File: src/rtl/filter_gin_receiver.sv
// GIN receiver: pops a {data, tag} pair, delivers it to every matching PE, counts packets to done.
// Optional tag wildcards (all-ones row/col tag multicast) via `define GIN_TAG_WILDCARD_EN.
module filter_gin_receiver #(
    parameter int DATA_WIDTH    = 64,
    parameter int ROW_TAG_WIDTH = 4,
    parameter int COL_TAG_WIDTH = 4,
    parameter int NUM_ROWS      = 3,
    parameter int NUM_COLS      = 4,
    parameter int IDX_WIDTH     = 4,
    parameter int CNT_WIDTH     = 16
) (
    input  logic                           clk,
    input  logic                           reset,
    input  logic                           start,
    input  logic [CNT_WIDTH-1:0]           total_words,
    output logic                           done,
    input  logic                           gin_fifo_empty,
    output logic                           re_from_gin_fifo,
    input  logic [DATA_WIDTH-1:0]          din,
    input  logic                           tags_fifo_empty,
    output logic                           re_from_tags_fifo,
    input  logic [ROW_TAG_WIDTH-1:0]       row_tag,
    input  logic [COL_TAG_WIDTH-1:0]       col_tag,
    input  logic                           cfg_we,
    input  logic                           cfg_is_col,
    input  logic [IDX_WIDTH-1:0]           cfg_idx,
    input  logic [ROW_TAG_WIDTH-1:0]       cfg_id,
    input  logic [NUM_ROWS*NUM_COLS-1:0]   pe_ready,
    output logic [NUM_ROWS*NUM_COLS-1:0]   pe_we,
    output logic [DATA_WIDTH-1:0]          pe_data
);

    localparam int NUM_PE = NUM_ROWS * NUM_COLS;

    typedef enum logic [1:0] {
        S_IDLE = 2'd0,
        S_WAIT = 2'd1,
        S_HOLD = 2'd2
    } state_t;

    state_t                   r_state;
    logic [CNT_WIDTH-1:0]     r_cnt;
    logic [CNT_WIDTH-1:0]     r_total;
    logic [NUM_PE-1:0]        r_pending;
    logic [DATA_WIDTH-1:0]    r_word;
    logic                     r_done;
    logic [ROW_TAG_WIDTH-1:0] r_row_id [NUM_ROWS];
    logic [COL_TAG_WIDTH-1:0] r_col_id [NUM_COLS];

    logic                     w_pop;
    logic                     w_row_wild;
    logic                     w_col_wild;
    logic [NUM_ROWS-1:0]      w_row_hit;
    logic [NUM_COLS-1:0]      w_col_hit;
    logic [NUM_PE-1:0]        w_mask;
    logic [NUM_PE-1:0]        w_pend_next;
    logic [CNT_WIDTH-1:0]     w_cnt_inc;

`ifdef GIN_TAG_WILDCARD_EN
    assign w_row_wild = (row_tag == {ROW_TAG_WIDTH{1'b1}});
    assign w_col_wild = (col_tag == {COL_TAG_WIDTH{1'b1}});
`else
    assign w_row_wild = 1'b0;
    assign w_col_wild = 1'b0;
`endif

    // Both FIFOs pop as one, only when a whole packet (word + tag) is available.
    assign w_pop             = (r_state == S_WAIT) && !gin_fifo_empty && !tags_fifo_empty;
    assign re_from_gin_fifo  = w_pop;
    assign re_from_tags_fifo = w_pop;

    assign w_pend_next = r_pending & ~pe_ready;
    assign w_cnt_inc   = r_cnt + {{(CNT_WIDTH-1){1'b0}}, 1'b1};

    assign pe_we   = r_pending;
    assign pe_data = r_word;
    assign done    = r_done;

    // Destination mask: a PE is targeted when both its row ID and column ID match the head tag.
    always_comb begin
        w_row_hit = {NUM_ROWS{1'b0}};
        w_col_hit = {NUM_COLS{1'b0}};
        w_mask    = {NUM_PE{1'b0}};
        for (int r = 0; r < NUM_ROWS; r++) begin
            w_row_hit[r] = w_row_wild || (r_row_id[r] == row_tag);
        end
        for (int c = 0; c < NUM_COLS; c++) begin
            w_col_hit[c] = w_col_wild || (r_col_id[c] == col_tag);
        end
        for (int r = 0; r < NUM_ROWS; r++) begin
            for (int c = 0; c < NUM_COLS; c++) begin
                w_mask[r*NUM_COLS+c] = w_row_hit[r] & w_col_hit[c];
            end
        end
    end

    // Transfer control, packet capture, per-PE delivery tracking and ID configuration.
    always_ff @(posedge clk or negedge reset) begin
        if (!reset) begin
            r_state   <= S_IDLE;
            r_cnt     <= {CNT_WIDTH{1'b0}};
            r_total   <= {CNT_WIDTH{1'b0}};
            r_pending <= {NUM_PE{1'b0}};
            r_word    <= {DATA_WIDTH{1'b0}};
            r_done    <= 1'b0;
            for (int r = 0; r < NUM_ROWS; r++) begin
                r_row_id[r] <= ROW_TAG_WIDTH'(r);
            end
            for (int c = 0; c < NUM_COLS; c++) begin
                r_col_id[c] <= COL_TAG_WIDTH'(c);
            end
        end else begin
            r_done <= 1'b0;
            case (r_state)
                S_IDLE: begin
                    if (start) begin
                        if (total_words != {CNT_WIDTH{1'b0}}) begin
                            r_cnt   <= {CNT_WIDTH{1'b0}};
                            r_total <= total_words;
                            r_state <= S_WAIT;
                        end else begin
                            r_done  <= 1'b1;
                        end
                    end
                    // IDs are only reprogrammable between transfers; out-of-range indices match nothing.
                    if (cfg_we) begin
                        for (int r = 0; r < NUM_ROWS; r++) begin
                            if (!cfg_is_col && (int'(cfg_idx) == r)) begin
                                r_row_id[r] <= cfg_id;
                            end
                        end
                        for (int c = 0; c < NUM_COLS; c++) begin
                            if (cfg_is_col && (int'(cfg_idx) == c)) begin
                                r_col_id[c] <= COL_TAG_WIDTH'(cfg_id);
                            end
                        end
                    end
                end
                S_WAIT: begin
                    if (w_pop) begin
                        r_word    <= din;
                        r_pending <= w_mask;
                        r_state   <= S_HOLD;
                    end
                end
                S_HOLD: begin
                    r_pending <= w_pend_next;
                    // An empty mask drops the packet after a single HOLD cycle.
                    if (w_pend_next == {NUM_PE{1'b0}}) begin
                        r_cnt <= w_cnt_inc;
                        if (w_cnt_inc == r_total) begin
                            r_done  <= 1'b1;
                            r_state <= S_IDLE;
                        end else begin
                            r_state <= S_WAIT;
                        end
                    end
                end
                default: begin
                    r_state   <= S_IDLE;
                    r_pending <= {NUM_PE{1'b0}};
                end
            endcase
        end
    end

endmodule

File: config.mk
export PLATFORM = asap7
export DESIGN_NAME = filter_gin_receiver
export DESIGN_NICKNAME = d
export VERILOG_FILES = /design/src/rtl/filter_gin_receiver.sv
export SDC_FILE = /design/constraint.sdc
export NUM_CORES = 1
export LEC_CHECK = 0
export BUFFER_PORTS_ARGS = -buffer_cell BUFx4_ASAP7_75t_R
export CAP_MARGIN = 20
export CORE_ASPECT_RATIO = 1.1
export CORE_MARGIN = 0.75
export CORE_UTILIZATION = 50
export CORNER = TC
export CTS_BUF_LIST = BUFx16f_ASAP7_75t_R
export CTS_CLUSTER_SIZE = 25
export DETAILED_ROUTE_END_ITERATION = 10
export GPL_TIMING_DRIVEN = 0
export PLACE_DENSITY = 0.79
export SLEW_MARGIN = 40
export SYNTH_ARGS = -nofsm -noshare
export SYNTH_HDL_FRONTEND = slang
export SYNTH_SLANG_ARGS = --single-unit
File: constraint.sdc
# times in ps, capacitances in fF
create_clock -name clk -period 329 [get_ports clk]
set_input_delay 65.8 -clock clk [delete_from_list [all_inputs] [get_ports clk]]
set_output_delay 65.8 -clock clk [all_outputs]
set_load 1 [all_outputs]
==> results of run 1 <==
metal layers:
| metal | vias up | track usage | wire length (µm) |
|---|---|---|---|
| M7 | - | 0 | 0 |
| M6 | 0 | 0 | 0 |
| M5 | 2 | 0.0295 | 62 |
| M4 | 91 | 0.0325 | 284 |
| M3 | 482 | 0.205 | 1020 |
| M2 | 4013 | 0.262 | 808 |
| M1 | 2888 | - | - |
area by class of cell:
class / count / area share
flip-flops and latches: 139 / 0.371
multi-input cells: 427 / 0.309
repair buffers: 212 / 0.156
tie cells: 139 / 0.0428
clock buffers: 17 / 0.0384
inverters: 105 / 0.0325
well taps: 110 / 0.0226
plain buffers: 32 / 0.0186
clock inverters: 15 / 0.0104
worst min path at each step:
stage | startpoint | to | slack (ps)
floorplan | reset | r_col_id[0]$_DFFE_PN1P_ | 39
global placement | pe_we[7]$_DFFE_PN0P_ | pe_we[7]$_DFFE_PN0P_ | 64
detailed placement | pe_we[10]$_DFFE_PN0P_ | pe_we[10]$_DFFE_PN0P_ | 64
CTS | reset | pe_data[4]$_DFFE_PN0P_ | 11
global route | reset | pe_data[4]$_DFFE_PN0P_ | 6
finish | reset | pe_data[4]$_DFFE_PN0P_ | 7
Yosys cell counts (11+ instances only):
cell         count  area share
OR4x1           11       0.011
OA21x2          55       0.054
BUFx2           33       0.023
XNOR2x2         26       0.040
OAI21x1         14       0.016
OR3x1           18       0.015
NAND2x1         40       0.034
AND2x2          69       0.058
NOR2x1          19       0.016
AO21x1          92       0.078
OAI22x1         19       0.027
DFFASRHQNx1    139        0.51
AND3x1          13       0.011
XOR2x2          17       0.026
INVx1          104       0.044
cells by family after synthesis:
logic type | Yosys count | synth area share
and+or+nand+nor | 199 | 0.174
xor gates and xnor gates | 44 | 0.0683
AOI/OAI and AO/OA | 184 | 0.180
buffers and inverters | 139 | 0.0691
DFF | 139 | 0.509
other | 1 | 0.000422
power by group through the flow:
stage / registers, mW / logic, mW / clock network [mW]
floorplan: 0.829 / 0.634 / 0
global placement: 0.841 / 0.924 / 0
detailed placement: 0.843 / 0.936 / 0
CTS: 0.832 / 0.954 / 0.620
global route: 0.842 / 1.00 / 0.636
finish: 0.832 / 0.957 / 0.614
state kept, by name, summed over array words and instances (netlist names):
name and count:
pe_data 64, r_cnt 16, r_col_id 16, r_total 16
pe_we 12, r_row_id 12, r_state 2, done 1
timing repair:
item                                    4_1_cts  5_1_grt
gates resized for setup                       7        2
endpoints found under the setup margin       20       12
hold buffers                                  0        0
pin swaps                                     9        6
setup buffers                                 8        8
cloned                                        0        1
==> flow_summary.toml, run 1 <==
[sta]
slew_violations = 0
grt_setup_unrepaired = "true"
period_minus_slack_ps = 351
fmax_mhz = 2850
hold_slack_ps = 7.34
hold_viol = 0
setup_tns_ps = -38.6
worst_clock_skew_ps = 5.82
worst_slack_ps = -22.2
fin_crit_sh = 1.07
tightest_slew_ps = 116
setup_viol_count_final = 2
slew_headroom = 0.637

[setup_path]
end_kind = "flip-flop"
cp.required_ps = 367
critical_path_arrival_ps = 389
startpoint_type = "flip-flop"
r2r-start = "r_cnt[2]$_DFFE_PN0P_"
cp_cell_sequence = "BUFx6f -> OR4x2 -> OR3x1 -> XNOR2x2 -> AND3x1 -> AND4x1 -> AND5x2 -> AO32x2"
endpoint = "done$_DFF_PN0_"
slowest_stage = "DFFASRHQNx1"
crit_type = "reg -> reg"
critPathLaunch = "r_cnt[2]$_DFFE_PN0P_"
crit_fanout = 6
r2r.worst_path.cells = 8
slowest_delay_ps = 60
ff2ff_setup_slack_ps = -22
path_depth = 8
critical_path_buf_inv_count = 1
rr_endpoint = "done$_DFF_PN0_"
critPathTopFamily = "simple AND/OR/NAND/NOR gates"

[yosys]
synthArstFlopShare = 1.00
syn_area_um2 = 104
synth_cells = 706
yosys_warnings = 1
seq_area_frac_synth = 0.509
synth_cell_types = 29
synthFlopType = "DFFASRHQNx1"
ys_ff_latch = 139
syn_area_per_cell_um2 = 0.147

[detailed_routing]
drc_errors = 0
wl_per_cell_um = 1.82
drt-total-wl_um = 2180
drtAntennaViolNets = 0
firstDrtPassIters = 4
via_count = 7476
drt_iter0_drc = 156
avgViaCountPerCell = 6.25

[power]
switchingPower_mw = 0.730
vdd_drop_max_uv = 5210
power.clock.fraction = 0.256
power.internal_mw = 1.67
p_leak_nw = 116
seqPwrFrac = 0.346
powerDensity_nw_per_um2 = 16900
p_sw_frac = 0.304
finalPower_mw = 2.40
p_comb_frac = 0.398

[placement]
preCtsSetupSlack_ps = -62.4
post-dp-hpwl_um = 1660
place_congestion = 0.549
placed_cell_area_um2 = 133
port_buffers = 193
dpl.cell_count = 1149

[global_routing]
track_usage = 0.107
grt_first_pass_wirelength_um = 3470
grt_max_degree = 60
gr-total-overflow = 0
grt_pass1_vias = 6965

[layout]
final_common_cell = "BUFx4"
nNetsFinal = 1188
final_cell_mix = "BUFx4, DFFASRHQNx1, TIEHIx1"
final_cells = 1196
syn2layout_area_growth_pct = 37.3
final_area_um2 = 142
insertedDiodeCount = 0
multi_input_area_um2 = 43.9
fillers = 1074
final_util = 0.698
regArea_um2 = 52.7
drive_gt1_frac = 0.424

[job]
maxCapViolations = 0

[floorplanning]
placementRows = 55
die_x_um = 15.2
dieArea_um2 = 253
initial_core_util = 0.509
num_io_pins = 194
core_region_area_um2 = 204
fp.dieH_um = 16.6

[clock_tree]
clock_latency_ps = 59
clkSlewWorstSetupHoldPaths_ps = 13
cts-buffers-inserted = 17
root_buffer = "BUFx16f"
cts_tree = "done"
h-tree-depth = 4
clock_sinks = 139
clock_path_buffers = 2

[min_path]
min_path_type = "in -> async"

[outcome]
status = "finished, violations left"
violations = "setup timing"
Note: power is estimated with default switching activity, not from simulation.
==> inputs of run 2 (changes only) <==
CORE_UTILIZATION = 55   (was 50)
PLACE_DENSITY = 0.82   (was 0.79)
clock period = 378 ps   (was 329 ps; I/O delays follow)
==> run 2 against run 1 <==
First-iteration DRC count is 21% higher. The run now ends clean. Critical endpoint unchanged. Total power is 14% lower. Worst hold slack better by 8.4 ps. Final cell count is 1.0% lower. Final area is 0.90% lower. Die area is 8.2% lower.
==> flow_summary.toml, run 2 (synthesis gave the netlist of run 1 again) <==
[global_routing]
grt_first_pass_wirelength_um = 3430
gr-total-overflow = 0
track_usage = 0.116
grt_max_degree = 54
grt_pass1_vias = 7043

[layout]
drive_gt1_frac = 0.420
largest_reg_flops = 64
insertedDiodeCount = 0
final_cell_mix = "BUFx4, DFFASRHQNx1, TIEHIx1"
final_common_cell = "BUFx4"
nNetsFinal = 1180
syn2layout_area_growth_pct = 36.0
final_area_um2 = 141
final_cells = 1184

[sta]
hold_viol = 0
slew_headroom = 0.662
setup_viol_count_final = 0
fin_crit_sh = 0.987
setup_tns_ps = 0
worst_slack_ps = 4.95
slew_violations = 0
tightest_slew_ps = 108
period_minus_slack_ps = 373
worst_clock_skew_ps = 10.9
fmax_mhz = 2680

[clock_tree]
clock_path_buffers = 2
root_buffer = "BUFx16f"
h-tree-depth = 4
clock_sinks = 139
clock_latency_ps = 63
cts_hold_buf = 0
clkSlewWorstSetupHoldPaths_ps = 12
cts_tree = "done"
cts-buffers-inserted = 17

[placement]
dpl.cell_count = 1145
placed_cell_area_um2 = 133
post-dp-hpwl_um = 1660
place_congestion = 0.575
port_buffers = 193
preCtsSetupSlack_ps = -30.6

[setup_path]
critical_path_arrival_ps = 410
slowest_delay_ps = 60
slowest_stage = "DFFASRHQNx1"
cp.required_ps = 415
crit_fanout = 7
startpoint_type = "flip-flop"
cp_cell_sequence = "BUFx6f -> OR4x2 -> OR3x1 -> OR2x2 -> XNOR2x2 -> AND4x1 -> AND5x2 -> AO32x2"
crit_type = "reg -> reg"
end_kind = "flip-flop"
critical_path_buf_inv_count = 1
critPathTopFamily = "simple AND/OR/NAND/NOR gates"

[detailed_routing]
avgViaCountPerCell = 6.39
drc_errors = 0
wl_per_cell_um = 1.84
via_count = 7571
drt_iter0_drc = 189
drtAntennaViolNets = 0
firstDrtPassIters = 4
drt-total-wl_um = 2180

[min_path]
min_path_type = "in -> async"

[power]
vdd_drop_max_uv = 4540
powerDensity_nw_per_um2 = 14700
p_leak_nw = 114

[floorplanning]
die_x_um = 14.6
placementRows = 53
core_region_area_um2 = 187
num_io_pins = 194
fp.dieH_um = 15.9
initial_core_util = 0.554
dieArea_um2 = 232

[job]
maxCapViolations = 0

[outcome]
status = "complete, no violations"
==> run 2: changes by cell type in the layout (fill, tap and decap cells not counted), sizes merged <==
cell,change
BUF,-8
CKINVDC,-1
INV,+1
==> run 2: path summary, 6_finish.rpt <==
path                       cells after the start                       to  slack (ps)            startpoint
max                                            8           done$_DFF_PN0_           5  r_cnt[2]$_DFFE_PN0P_
max reg2reg                                    8           done$_DFF_PN0_           5  r_cnt[2]$_DFFE_PN0P_
min reg2reg                                    1     pe_we[5]$_DFFE_PN0P_          63  pe_we[5]$_DFFE_PN0P_
max in group asynchronous                      2  r_row_id[4]$_DFFE_PN1P_         230                 reset
min in group clk                               2  r_total[10]$_DFFE_PN0P_          44       total_words[10]
min                                            1  pe_data[62]$_DFFE_PN0P_          16                 reset
==> run 2: final cells by class <==
type,count,area [µm²]
inverter,105,4.62
buffer,33,2.67
multi-input combinational,427,43.9
tie,139,6.08
fill,984,46.1
clock inverter,15,1.08
sequential,139,52.7
clock buffer,17,5.45
timing repair buffer,203,21.3
tap,106,3.09
==> run 2: report_power, final <==
part / switching, mW / internal [mW]
Sequential: 0.0941 / 0.632
Clock: 0.201 / 0.320
Combinational: 0.332 / 0.494
==> run 2: layer usage <==
metal / routed length, µm / share of wire / vias to the layer above / GRT usage
M1: - / - / 2873 / -
M2: 802 / 0.37 / 4099 / 0.284
M3: 1040 / 0.48 / 508 / 0.226
M4: 270 / 0.12 / 91 / 0.0350
M5: 68 / 0.031 / 0 / 0.0306
M6: 0 / 0 / 0 / 0
M7: 0 / 0 / - / 0
==> run 2: through the flow <==
stage / utilization / power, mW / hold WS, ps
floorplan: - / 1.27 / 48.9
detailed placement: 0.713 / 1.55 / 63.7
global route: 0.753 / 2.14 / 15.5
finish: 0.753 / 2.07 / 15.7
CTS: 0.750 / 2.07 / 19.8
global placement: 0.708 / 1.53 / 63.4
==> run 2: timing repair <==
| action | 4_1_cts | 5_1_grt |
|---|---|---|
| endpoints found under the hold margin | 0 | 0 |
| setup buffers | 3 | 5 |
| pin swaps | 3 | 2 |
| resized for setup | 5 | 2 |
| endpoints found under the setup margin | 3 | 2 |
